==> src/rtl/sram_mem_ctrl.sv <==
// sram_mem_ctrl: MEM-stage controller that does one 32-bit word access as two
// 16-bit half-word phases on an external asynchronous SRAM. While an access
// is in flight, ready is held low so the pipeline freezes.
module sram_mem_ctrl #(
   parameter int          ADDR_W      = 32,
   parameter int          SRAM_ADDR_W = 18,
   parameter int unsigned BASE        = 1024,
   parameter int          WAIT        = 2
) (
   input  logic                   clk,
   input  logic                   rst,
   input  logic                   wr_en,
   input  logic                   rd_en,
   input  logic [ADDR_W-1:0]      address,
   input  logic [ADDR_W-1:0]      wdata,
   output logic [ADDR_W-1:0]      rdata,
   output logic                   ready,
   output logic [SRAM_ADDR_W-1:0] sram_addr,
   output logic [15:0]            sram_dq_o,
   input  logic [15:0]            sram_dq_i,
   output logic                   sram_dq_oe,
   output logic                   sram_we_n,
   output logic                   sram_oe_n
);

   localparam int CW = (WAIT > 2) ? $clog2(WAIT) : 1;
   localparam logic [ADDR_W-1:0] BASE_V = ADDR_W'(BASE);

   typedef enum logic [1:0] {IDLE, LO, HI, DONE} state_t;

   state_t          state, state_nx;
   logic [CW-1:0]   cnt;
   logic            op_wr;
   logic [15:0]     wdata_hi;
   logic [ADDR_W-1:0] diff;
   logic            req, last, phase;
   logic            unused_bits;

   assign req   = wr_en | rd_en;
   assign last  = (cnt == CW'(WAIT - 1));
   assign phase = (state == LO) || (state == HI);

   // Byte offset from BASE, wrapping; word index is diff >> 2
   assign diff        = address - BASE_V;
   assign unused_bits = ^{diff[ADDR_W-1:SRAM_ADDR_W+1], diff[1:0]};

   // State register
   always_ff @(posedge clk or posedge rst) begin
      if (rst) state <= IDLE;
      else     state <= state_nx;
   end

   // Next-state logic: each half-word phase lasts WAIT cycles
   always_comb begin
      state_nx = state;
      case (state)
         IDLE: if (req)  state_nx = LO;
         LO:   if (last) state_nx = HI;
         HI:   if (last) state_nx = DONE;
         DONE:           state_nx = IDLE;
         default:        state_nx = IDLE;
      endcase
   end

   // Strobes and ready: combinational from state so reset kills them at once.
   // WE rises on the last phase cycle with address/data still stable.
   always_comb begin
      sram_we_n  = !(phase && op_wr && !last);
      sram_oe_n  = !(phase && !op_wr);
      sram_dq_oe = phase && op_wr;
      ready      = ((state == IDLE) && !req) || (state == DONE);
   end

   // Datapath: latch request, step address/data per phase, sample load data
   // at the edge that ends each read phase
   always_ff @(posedge clk or posedge rst) begin
      if (rst) begin
         cnt       <= '0;
         op_wr     <= 1'b0;
         wdata_hi  <= '0;
         sram_addr <= '0;
         sram_dq_o <= '0;
         rdata     <= '0;
      end else begin
         case (state)
            IDLE: if (req) begin
               op_wr     <= wr_en;
               wdata_hi  <= wdata[31:16];
               cnt       <= '0;
               sram_addr <= {diff[SRAM_ADDR_W:2], 1'b0};
               sram_dq_o <= wdata[15:0];
            end
            LO: if (last) begin
               cnt          <= '0;
               sram_addr[0] <= 1'b1;
               sram_dq_o    <= wdata_hi;
               if (!op_wr) rdata[15:0] <= sram_dq_i;
            end else begin
               cnt <= cnt + 1'b1;
            end
            HI: if (last) begin
               cnt <= '0;
               if (!op_wr) rdata[31:16] <= sram_dq_i;
            end else begin
               cnt <= cnt + 1'b1;
            end
            default: ;
         endcase
      end
   end

endmodule

==> config.mk <==
export PLATFORM = ihp-sg13g2
export DESIGN_NAME = sram_mem_ctrl
export DESIGN_NICKNAME = d
export VERILOG_FILES = /design/src/rtl/sram_mem_ctrl.sv
export SDC_FILE = /design/constraint.sdc
export NUM_CORES = 1
export LEC_CHECK = 0
export BUFFER_PORTS_ARGS = -buffer_cell sg13g2_buf_2
export CAP_MARGIN = 20
export CORE_UTILIZATION = 45
export CTS_CLUSTER_DIAMETER = 150
export DETAILED_ROUTE_END_ITERATION = 8
export PLACE_DENSITY_LB_ADDON = 0.1
export REMOVE_ABC_BUFFERS = 1
export SYNTH_ARGS = -nofsm -noshare
export SYNTH_HDL_FRONTEND = slang
export SYNTH_SLANG_ARGS = --single-unit
==> constraint.sdc <==
create_clock -name clk -period 2.38 [get_ports clk]
set_input_delay 0.476 -clock clk [delete_from_list [all_inputs] [get_ports clk]]
set_output_delay 0.476 -clock clk [all_outputs]
set_load 0.01 [all_outputs]
Word-level counts from Yosys, hierarchy flattened
Cells that the tools add are included.
- register bits: 86
- input port bits: 84
- output and inout bits: 70
- word-level logic and storage cells: 53
- add/sub/neg operators: 2
- eq/ne operators: 6
- multiplexer cells: 13
- bitwise gates (word level): 2
- reductions and logical operators: 21
- operators by type and width (operator ; number):
    2-to-1 mux 16 bit ; 2
    one-hot mux 16 bit (2 select lines) ; 1
    subtractor 19 x 11 -> 19 bit (second input constant) ; 1
    AND reduction 3 bit ; 4
    one-hot mux 2 bit (4 select lines) ; 1
    2-to-1 mux 2 bit ; 3
    inequality test 2 bit (second input constant) ; 3
    logical NOT 1 bit ; 5
    equality test 2 bit (second input constant) ; 2
    logical AND 1 bit ; 4
    2-to-1 mux 1 bit ; 4
    one-hot mux 1 bit (2 select lines) ; 2
    AND reduction 2 bit ; 2
    nonzero test 2 bit ; 2
    equality test 2 x 1 -> 1 bit (second input constant) ; 1
    logical NOT 2 bit ; 1
    logical OR 1 bit ; 2
    OR reduction 2 bit ; 1
    adder 1 bit (second input constant) ; 1
    inverter 1 bit ; 1
    bitwise OR 1 bit ; 1

Depth between registers and ports, before layout
Gate-level depths: netlist (run 1).
- depth in word-level cells: 5
- gate-level depth with buffers: 6
- depth with buffers taken out: 4

Least setup slack after synthesis (run 1)
No wires, ideal clock.
- path type: input -> register
- from: in address[10]
- to: reg sram_addr[17]
- setup time: 128 ps
- arrival: 1120 ps
- data required time: 2252 ps
- setup slack: 1132 ps
- stages: 4
- path buffers: 0
- cells stage by stage: nor4_1 -> nand3b_1 -> xor2_1 -> o21ai_1
- word-level cells in the longest chain between the ends: 1
- RTL lines (element ; line ; RTL):
    from (decl) ; 14 ; input logic [ADDR_W-1:0] address,
    subtractor 19 x 11 -> 19 bit ; 44 ; assign diff = address - BASE_V;
    to (signal assigned) ; 90 ; sram_addr <= {diff[SRAM_ADDR_W:2], 1'b0};
    to (decl) ; 18 ; output logic [SRAM_ADDR_W-1:0] sram_addr,
No other way between the ends.
A chain may end at the register's enable or synchronous reset.

Worst setup path in the final report (run 1)
- from: reg state[1]
- to: out sram_we_n
- word-level cells in the longest chain between the ends: 5
- elaborated cells between the ends (all ways): 6
- those cells by class: eq/ne: 2; reduce/logical: 4
- RTL lines (element ; line ; RTL):
    from (decl) ; 31 ; state_t state, state_nx;
    from (signal assigned) ; 50 ; else state <= state_nx;
    equality test 2 x 1 -> 1 bit / equality test 2 bit (equally long branches) ; 41 ; assign phase = (state == LO) || (state == HI);
    logical OR 1 bit * ; 41 ;
    logical AND 1 bit * (2 in a row) ; 68 ; sram_we_n = !(phase && op_wr && !last);
    logical NOT 1 bit * ; 68 ;
    to (decl) ; 22 ; output logic sram_we_n,
Every way passes the cells marked *; elsewhere a longest branch is shown, timed or not.

==> results list, run 1 <==
- Worst-skew pair later-pin latency: around 0.33 ns
- The clock passes through at most 2 buffers.
- TritonCTS created 17 clock buffers.
- Status: finished, violations left
* Total track usage: 0.0738
- Buffer and inverter count on the worst path: 1
* Maximum capacitance violations: 0
- The max-slew violation count came to 0.
- Buffers inserted to repair hold after CTS numbered 0.
- Across all register-to-register paths, the minimum setup slack is 0.99 ns.
* Final Total Pwr: ~5.7 mW
- The largest single stage delay on the critical path is 0.25 ns.
- FILL cells: 723
- Dividing the detail-routed via count by the number of cells gives 5.51.
- The count of endpoints failing hold in the final timing report came to 0.
- Count of antenna-violating nets left after detailed routing: 0
* PnR worst setup slack: 0.732 ns
* Critical path class: flop to output pin
* DR pass1 iterations: 4
* Peak clock frequency supported by timing: 0.607 GHz
* Maximum vdd drop: 9.25 mV
* Post-CTS setup buffer count: 0
- The H-tree generated during clock tree synthesis spans 4 levels.
- Syn Area/Cell: around 23 um^2
* TritonCTS clock tree: built
- # setup viols final: 0
- The routed layout has 2577 vias.
* Worst clock skew: 0.00259 ns
* Clock sink count: 86
* Height of the chip: about 160 um
- The initial antenna violation count came to 0.
* Remaining global-route overflow: 0
- Cell Area, Synth: 6520 um^2
- Once the clock tree was built, the resizer swapped 0 gates to a different size.
* Setup TNS: 0 ns
- The share of synthesized area in the top cell type comes to 0.646.
- The library cell used most frequently in the layout, excluding fill and tap cells, is sg13g2_buf_2.
* Total power per unit cell area: 686 nW/um^2
- Final worst path period share: 0.692
- Routability cong.: 0.513
- Signal arrival time at the worst endpoint: 1.17 ns
* Half-perimeter wire length after detailed placement: 10400 um
- Tap cell count: 0
- Vias in the first global route: around 2900
* Top Ports: 154
* Synth warnings: 1
- Summed over all cells, the static leakage comes to 415 nW.
- Dominant delay contributor by cell family on the critical path: simple AND/OR/NAND/NOR gates
- The worst setup path is launched from a flop.
* Routed wire per std cell: 27.7 um
- Fin cells: 468
- After detailed placement, the design holds a cell count of 441.
- Min Clock Period, post-route: 1.65 ns
- Starting DRT DRC Count: 77
* RSZ-0062 raised after global routing: no
* Synthesized flop and latch total: 86
- Layout Nets: ~540
* Cell accounting for the most synthesized area: sg13g2_dfrbpq_1
- Crit-path max FO: 7
- Chain of cells forming the critical path: nor2b_1 -> nand2b_1 -> and2_1 -> nand2_1 -> buf_2
- Gate count after technology mapping: 282
- The final reports fail on fanout limit.
- Root Buffer: sg13g2_buf_4
- Worst Tran Pin Value: roughly 0.45 ns
- # port buffers: between 100 and 150
- The number of max-fanout violations in the final report came to 1.
- The largest individual stage delay along the critical path comes from the cell sg13g2_dfrbpq_1.
* Num rows: 31
- Distinct cells, synth: 23
- For the worst setup path, the data required time is 1.90 ns.
- Largest net degree at the start of global routing: 17
* Total core area: between 10000 and 15000 um^2
- The die covers around 24000 um^2.
* Width of the chip: 155 um
* Count of inserted antenna diode cells: 0
- Of the synthesized area, sequential elements account for 0.646.
* Proportion of layout cells with a drive suffix above 1: 0.342
* Type of destination of the critical path: output pin
- The tightest min-delay check is of the flop to flop type.
- Drt drc: 0
* Remaining max-slew budget at the tightest pin: 0.820
* Worst slack at placement: 0.698 ns
* Initial Utilization: 0.464
* Wire length of the first global-routing pass: a little under 20000 um
- Total wirelength of the detailed-routed design: 13000 um
* Largest cells by area after synthesis: sg13g2_dfrbpq_1 65%, sg13g2_mux2_1 16%, sg13g2_a21oi_1 4.5%, sg13g2_and2_1 2.4%, sg13g2_nor2_1 2.1%
* CTS clk-pin slew, worst paths: 0.04 ns
* Most used flip-flop cell after synthesis: sg13g2_dfrbpq_1
- From synthesis to final layout, the design area changed by 27.9%.
- Most frequent cells in the layout: 141 x sg13g2_buf_2, 86 x sg13g2_dfrbpq_1, 57 x sg13g2_mux2_1
==> worst paths after layout <==
path	start	to	depth (start not counted)
worst max-delay path	state[1]	sram_we_n	5
worst min-delay path	sram_addr[12]	sram_addr[12]	2
worst max register to register	state[0]	rdata[3]	4
worst min register to register	sram_addr[12]	sram_addr[12]	2
max in group asynchronous	rst	state[1]	4
min in group asynchronous	rst	sram_addr[12]	2
==> through the flow <==
step                hold WS [ns]   util  instance area (um^2)
CTS                        0.288  0.593                  8340
global placement           0.274  0.561                  7890
floorplan                  0.287      -                  6380
detailed placement         0.278  0.561                  7890
finish                     0.284  0.593                  8340
global route               0.302  0.593                  8340
==> per-layer routing <==
layer	wire length, um	GRT usage	part of all wire
Metal2	6890	0.181	0.53
Metal3	6060	0.121	0.47
Metal4	16	0	0.0012
Metal5	0	0	0
==> flip-flops by register name (all words and copies together) (netlist names) <==
| name | flops |
|---|---|
| cnt | 1 |
| op_wr | 1 |
| rdata | 32 |
| sram_addr | 18 |
| sram_dq_o | 16 |
| state | 2 |
| wdata_hi | 16 |
==> final cells by class <==
class,instances,area [um^2],area share
Sequential cell,86,4210,0.505
Multi-Input combinational cell,177,2140,0.257
Timing Repair Buffer,173,1510,0.181
Clock buffer,17,392,0.0470
Clock inverter,10,54.4,0.00653
Inverter,5,27.2,0.00326
==> Yosys cell counts (all sizes together), types with 3 or more instances <==
cell and instances:
a22oi 3, nor2b 4, xnor2 3, o21ai 11
and2 17, nand2 12, mux2 57, a21o 3
dfrbpq 86, a21oi 32, nor3 5, inv 5
nand2b 3, buf 14, nor2 19, xor2 4
==> power breakdown <==
group | switching [mW] | internal (mW)
registers | 0.244 | 2.96
logic | 0.756 | 0.875
clock network | 0.364 | 0.519
total | 1.36 | 4.35
==> worst register-to-register path: stages, from the launching register on <==
cell and delay, ns:
sg13g2_dfrbpq_1 0.25, sg13g2_nand2b_1 0.21, sg13g2_nor3_2 0.35, sg13g2_buf_1 0.26, sg13g2_mux2_1 0.21
==> cells by family after synthesis <==
group / after synthesis / share of synthesized area
XOR/XNOR: 7 / 0.0156
buffers and inverters: 19 / 0.0253
multiplexers: 57 / 0.159
AO/OA/AOI/OAI: 49 / 0.0707
AND/OR/NAND/NOR: 64 / 0.0838
flip-flops: 86 / 0.646
Power figures use the tool's default switching activity.
==> run 2: changes to the inputs <==
Settings changed: ABC_AREA from default to 1.
Clock period 2.38 ns to 1.7 ns, I/O delays scaled along.
==> run 2 against run 1 <==
Effect of this change: the flow still finishes with violations (fanout limit); routed wire length rose by 2.7%; clock power rose by 40%; worst setup slack worse by 0.52 ns; largest cell class unchanged.
==> results list, run 2 <==
* Worst EP required: 1.36 ns (-0.54 ns)
- Post-CTS setup buffer count: 0 (unchanged)
- Setup repair after global routing left no endpoint under its margin.
* Sequential cell area fraction in the yosys report: 0.635 (-0.0108)
- Class of the most critical hold timing path: input pin to flop
- The largest registers in the layout are rdata (32), sram_addr (18).
- The overall overflow remaining after global route is 0 (unchanged).
- The final setup violation count was 0 (unchanged).
* CTS clk-pin slew, worst paths: 0.03 ns (about the same)
* # port buffers: 138 (unchanged)
- The total DRC errors in the routed layout came to 0 (unchanged).
- The sum of negative setup slack was 0 ns (unchanged).
* Total core area: 14200 um^2 (+0.80%)
* Worst clock skew: 0.00339 ns (+0.000800 ns)
- The average via count per standard cell is 5.30 (-3.7%).
- Final count of hold timing violations: 0 (unchanged)
- Ranked by instance count, the synthesized netlist is headed by 86 x sg13g2_dfrbpq_1, 77 x sg13g2_nand2_1, 69 x sg13g2_o21ai_1.
* Biggest register: rdata
* Synthesized flop and latch total: 86 (unchanged)
- Area growth syn-to-layout: 27.6%
- Wire length of the first global-routing pass: 20400 um (+4.1%)
- Clock sink count: 86 (unchanged)
* Critical path class: flop to output pin
- Type of destination of the critical path: output pin
- Proportion of layout cells with a drive suffix above 1: 0.287 (-0.0544)
* Layout Nets: 643 (+18%)
* Worst Tran Pin Value: 0.352 ns (-0.0982 ns)
- Width of the chip: 156 um (+0.65%)
* Failing checks: fanout limit
* Largest cells by area after synthesis: sg13g2_dfrbpq_1 64%, sg13g2_o21ai_1 9.4%, sg13g2_nand2_1 8.4%, sg13g2_inv_1 4.0%, sg13g2_a21oi_1 3.6%
* Half-perimeter wire length after detailed placement: 10600 um (+1.4%)
- Gate count after technology mapping: 380 (+35%)
- The switching power total came to 2.04 mW (+50%).
* Number of H-tree levels: 4 (unchanged)
* Worst-skew pair later-pin latency: 0.33 ns (about the same)
* Vias in the first global route: 3267 (+13%)
* TritonCTS clock tree: built
- The vias after detailed routing was 3006 (+17%).
* Cts hold-fix bufs: 0 (unchanged)
- The fraction of power consumed by sequential logic came to 0.559 (about the same).
- Number of antenna violations at the first check in global routing: 0 (unchanged)
- Count of antenna-violating nets left after detailed routing: 0 (unchanged)
- Final Total Pwr: 7.85 mW (+37%)
- Total track usage: 0.0748 (+0.00101)
- FILL cells: 789 (+9.1%)
- The count of warnings emitted by yosys came to 1 (unchanged).
- Area enclosed by the die boundary: 24500 um^2 (+1.3%)
- Count of inserted antenna diode cells: 0 (unchanged)
- Total power per unit cell area: 927 nW/um^2 (+35%)
* Share of the synthesized area in the top cell type: 0.635 (-0.0108)
- The number of library cell types mapped by synthesis was 22 (-4.3%).
* Root Buffer: sg13g2_buf_4
- Routability cong.: 0.547 (+6.6%)
- Yosys instantiated no cell more often than sg13g2_dfrbpq_1.
* Max-fanout violation count: 1 (unchanged)
- Maximum capacitance violations: 0 (unchanged)
- Leaving out fill and tap cells, the most frequent cell in the layout is sg13g2_buf_2.
- In the layout the commonest cells are 141 x sg13g2_buf_2, 86 x sg13g2_dfrbpq_1, 77 x sg13g2_nand2_1.
- Status: finished, violations left
- Top Ports: 154 (unchanged)
* Maximum vdd drop: 10.1 mV (+8.7%)
* Remaining max-slew budget at the tightest pin: 0.860 (+0.0392)
* Routed wire per std cell: 23.5 um (-15%)
* Tap cell count: 0 (unchanged)
- Cell accounting for the most synthesized area: sg13g2_dfrbpq_1
- The die extent in y is 156 um (+0.65%).
* Crit-path max FO: 8 (+1)
- STA classifies the critical path startpoint as a flop.
- DR pass1 iterations: 4 (unchanged)
* Number of buffers on the longest clock path: 2 (unchanged)
- Largest net degree at the start of global routing: 17 (unchanged)
- The total detailed-routing wirelength is 13300 um (+2.7%).
- Switching share of total power: 0.260 (+0.0220)
- Signal arrival time at the worst endpoint: 1.14 ns (-0.03 ns)
- The violation count after the first detailed-route iteration came to 121 (+57%).
- Cell leakage power: 403 nW (-3.1%)
- The cell internal power dissipation came to 5.80 mW (+33%).
* CTS buffer count: 17 (unchanged)
* Final worst path period share: 0.873
- Total area of multi-input combinational cells: 1970 um^2 (-7.9%)
- Num rows: 31 (unchanged)
- The initial core utilization was 0.468 (+0.00413).
- Final-report max-slew violation count: 0 (unchanged)
- Part of the total power dissipated in combinational logic: 0.283 (-0.002)
* Share of total power in the clock network: 0.158 (+0.004)
- Timing would allow up to 0.674 GHz.
- Post-cts gate resize count: 0 (unchanged)
* Min Clock Period, post-route: 1.48 ns
* Most used flip-flop cell after synthesis: sg13g2_dfrbpq_1
* Syn Area/Cell: 17.5 um^2 (-25%)
- Register area: 4210 um^2 (unchanged)
- Cell Area, Synth: 6630 um^2 (+1.7%)
- Flip-flop count of the largest register, all copies and words added: 32 (unchanged)
run 2: cell types whose count changed in the layout (fill, tap and decap cells not counted), sizes merged, moves of 3 or more:
| cell | change |
|---|---|
| nand2 | +66 |
| o21ai | +58 |
| mux2 | -49 |
| inv | +44 |
| and2 | -16 |
| buf | +7 |
| nor2 | +7 |
| a21oi | -6 |
| nand3 | +5 |
| a22oi | -3 |
| nor2b | -3 |
| nor3 | -3 |
| xor2 | -3 |
run 2: kinds of logic (layout without fill, tap and decap cells):
kind of cell / Yosys count / count (layout) / share of synthesized area
XOR/XNOR: 2 / 2 / 0.00438
multiplexers: 8 / 8 / 0.0219
AO/OA/AOI/OAI: 99 / 99 / 0.138
buffers and inverters: 69 / 256 / 0.0670
AND/OR/NAND/NOR: 116 / 116 / 0.134
flip-flops: 86 / 86 / 0.635
run 2: final timing paths:
path / to / start / cells after the start / slack (ns)
hold / removal: wdata_hi[3] / wdata[19] / 3 / 0.18
hold reg to reg: rdata[8] / rdata[8] / 2 / 0.29
min in group asynchronous: rdata[19] / rst / 2 / 0.38
setup / recovery: sram_we_n / state[0] / 6 / 0.22
setup reg to reg: rdata[6] / state[0] / 5 / 0.44
max in group asynchronous: sram_addr[4] / rst / 4 / 0.83
run 2: final cells by class:
cell class / instances / area share
inverters: 49 / 0.0315
clock inverters: 10 / 0.00643
repair buffers: 180 / 0.185
multi-input cells: 225 / 0.233
flip-flops and latches: 86 / 0.498
clock buffers: 17 / 0.0463
run 2: through the flow:
step	setup WS, ns	util	cells	hold slack [ns]	cell area (um^2)
2_1_floorplan	-0.336	-	360	0.280	6450
3_3_place_gp	0.321	0.566	540	0.277	8020
3_5_place_dp	0.273	0.566	540	0.281	8020
4_1_cts	0.186	0.597	567	0.158	8460
5_1_grt	0.0796	0.597	567	0.149	8460
6_report	0.217	0.597	567	0.175	8460
run 2: routing by layer:
metal   routed length, um  GRT usage  part of all wire
Metal5                 11          0           0.00083
Metal2               7520      0.187              0.56
Metal4                 50          0            0.0038
Metal3               5730      0.120              0.43
run 2: critical path, cell delays in order (launching register included):
cell and delay [ns]:
sg13g2_dfrbpq_1 0.19, sg13g2_inv_1 0.06, sg13g2_nor2_2 0.17, sg13g2_nor2_1 0.11
sg13g2_nor2_1 0.12, sg13g2_nand2b_1 0.08, sg13g2_buf_2 0.10
run 2: power by group through the flow:
stage                     clock, mW  combinational (mW)  sequential (mW)
after floorplan                   0                1.03             4.54
after global placement            0                2.19             4.41
after detailed placement          0                2.25             4.42
after CTS                      1.27                2.26             4.40
after global routing           1.35                2.51             4.47
final                          1.24                2.22             4.39
==> run 3: changes to the inputs <==
Settings changed: PLACE_DENSITY from default to 0.8, PLACE_DENSITY_LB_ADDON 0.1 to default.
==> run 3 against run 2 <==
Effect of this change: largest cell class unchanged; clock power barely moved; register-to-register slack barely moved; the run still ends with fanout limit unresolved; global-route usage rose by 0.31 points.
==> results list, run 3 (same netlist as run 2, synthesis figures left out) <==
- Launch instance of the worst min-delay path: wdata[24]
- Relative to the synthesized area, the layout overhead comes to 28.2%.
- The logic gate share of total power came to 0.286 (+0.003).
- Count of inserted antenna diode cells: 0 (unchanged)
- Total wirelength of the detailed-routed design: 13900 um (+4.3%)
* Biggest register: rdata
* Largest net degree at the start of global routing: 17 (unchanged)
* Total power per unit cell area: 930 nW/um^2 (+0.30%)
- The vias after detailed routing came to 3098 (+3.1%).
* Internal cell power: 5.82 mW (+0.23%)
* Critical register-to-register path startpoint: state[1]
- The count of endpoints failing hold in the final timing report came to 0 (unchanged).
* Slowest Stage Delay on Critical Path: 0.20 ns (about the same)
* Most frequent cells in the layout: 141 x sg13g2_buf_2, 86 x sg13g2_dfrbpq_1, 77 x sg13g2_nand2_1
- The maximum achievable frequency came to 0.681 GHz (+1.0%).
- Total core area: 14200 um^2 (unchanged)
- The cell sitting at the root of the clock tree is a sg13g2_buf_4.
* Width of the chip: 156 um (unchanged)
- Setup TNS: 0 ns (unchanged)
- Status: finished, violations left
- P_sw: 2.09 mW (+2.2%)
- Worst clock skew: 0.00722 ns (+0.00383 ns)
- The fraction of final layout cells with drive strength greater than 1 was 0.287 (about the same).
- Area enclosed by the die boundary: 24500 um^2 (unchanged)
- CTS buffer count: 17 (unchanged)
- Vias in the first global route: 3219 (-1.5%)
* Launch point of the worst path: state[1]
* Height of the chip: 156 um (unchanged)
- Clock sink count: 86 (unchanged)
- The final standard cell area without fillers is 8500 um^2 (+0.43%).
- Crit-path max FO: 4 (-4)
* Layout Nets: 647 (+0.62%)
- In the final layout, the registers with the most flip-flops are rdata (32), sram_addr (18).
- The remaining antenna violation count after routing was 0 (unchanged).
* Type of origin of the critical path: flop
- The time the final worst path needs with I/O delays and setup is 1.47 ns (-0.0147 ns).
* Routability cong.: 0.531 (-3.0%)
* Half-perimeter wire length after detailed placement: 11100 um (+4.9%)
* Signal arrival time at the worst endpoint: 1.13 ns (about the same)
* Type of destination of the critical path: output pin
- Cell mode on critical path: sg13g2_nor2_1
- Cell leakage power: 406 nW (+0.94%)
- The initial antenna violation count came to 0 (unchanged).
- Post-place instance area: 8050 um^2 (+0.45%)
- Share of total power in the clock network: 0.157 (about the same)
- Total track usage: 0.0778 (+0.00307)
* Final-report max-slew violation count: 0 (unchanged)
- Maximum vdd drop: 9.70 mV (-3.6%)
* Post-CTS setup buffer count: 0 (unchanged)
- The violation count after the first detailed-route iteration is 159 (+31%).
- The worst relative slew slack came to 0.865 (+0.00554).
* CTS clk-pin slew, worst paths: 0.04 ns (about the same)
- TritonCTS built the clock tree.
- The first-pass GRT wire length is 21400 um (+5.1%).
* Tap cell count: 0 (unchanged)
* Chain of cells forming the critical path: nor2b_1 -> nor2_1 -> nor2_1 -> nand2b_1 -> buf_2
- The initial core utilization is 0.468 (unchanged).
- Class of the most critical hold timing path: input pin to flop
* RSZ-0062 raised after global routing: no
- # setup viols final: 0 (unchanged)
* Sequential share of power: 0.557 (-0.002)
* Number of H-tree levels: 4 (unchanged)
- The overall overflow remaining after global route is 0 (unchanged).
- Top Ports: 154 (unchanged)
* Worst-skew pair later-pin latency: 0.33 ns (about the same)
- The switching part of the total was 0.264 (+0.00371).
- The data required time of the critical path was 1.36 ns (about the same).
- # port buffers: 138 (unchanged)
* Max-fanout violation count: 1 (unchanged)
- Flip-flop count of the largest register, all copies and words added: 32 (unchanged)
* Worst Tran Pin Value: 0.338 ns (-0.0139 ns)
- The worst setup path is of the flop to output pin kind.
- Maximum capacitance violations: 0 (unchanged)
- Final worst path period share: 0.864 (-0.00863)
* Routed wire per std cell: 24.3 um (+3.5%)
- The post-cts sizing count came to 0 (unchanged).
- Failing checks: fanout limit
* Drt drc: 0 (unchanged)
- Num rows: 31 (unchanged)
- Most frequent standard cell in the layout excluding fill and tap cells: sg13g2_buf_2
* Number of buffers on the longest clock path: 2 (unchanged)
- The number of iterations in the first detailed-routing pass came to 4 (unchanged).
- On the critical path, the stage with the largest delay is an instance of sg13g2_dfrbpq_1.
* Vias per Instance: 5.43 (+2.3%)
- Cts hold-fix bufs: 0 (unchanged)
[run 3: cell types whose count changed in the layout (fill, tap and decap cells not counted), sizes merged]
cell and change:
buf +4
[run 3: cell type report]
type	count	area, um^2
Clock buffer	17	392
Clock inverter	10	54.4
Fill cell	757	5680
Inverter	49	267
Multi-Input combinational cell	225	1970
Sequential cell	86	4210
Timing Repair Buffer	184	1600
[run 3: per-layer routing]
metal | part of all wire | vias up | wire [um] | global-route usage
Metal3 | 0.39 | 47 | 5390 | 0.108
Metal5 | 0 | - | 0 | 0
Metal1 | - | 1657 | - | -
Metal2 | 0.59 | 1394 | 8200 | 0.213
Metal4 | 0.021 | 0 | 290 | 0.00224
[run 3: power groups by stage]
stage / registers [mW] / clock network, mW / logic (mW)
6_report: 4.40 / 1.24 / 2.26
5_1_grt: 4.48 / 1.37 / 2.55
4_1_cts: 4.41 / 1.28 / 2.30
3_5_place_dp: 4.43 / 0 / 2.29
3_3_place_gp: 4.41 / 0 / 2.19
2_1_floorplan: 4.54 / 0 / 1.03
[run 3: final timing paths]
check	to	slack, ns	cells after the start
min	wdata_hi[8]	0.17	3
max reg2reg	rdata[25]	0.45	5
min in group asynchronous	rdata[18]	0.33	2
max in group asynchronous	sram_dq_o[15]	0.87	4
max	sram_we_n	0.23	5
min reg2reg	rdata[16]	0.29	2
[run 3: critical path, delay by kind of cell, from the launching register on]
family	cells	cell delay [ns]
flip-flops	1	0.20
buffers and inverters	1	0.11
AND/OR/NAND/NOR	4	0.48
[run 3: through the flow]
step	worst slack (ns)	util	hold WS [ns]	total power [mW]	std cells
detailed placement	0.292	0.568	0.280	6.72	544
floorplan	-0.336	-	0.280	5.57	360
global route	0.129	0.600	0.143	8.40	571
finish	0.231	0.600	0.174	7.91	571
CTS	0.240	0.600	0.160	7.99	571
global placement	0.342	0.568	0.276	6.60	544
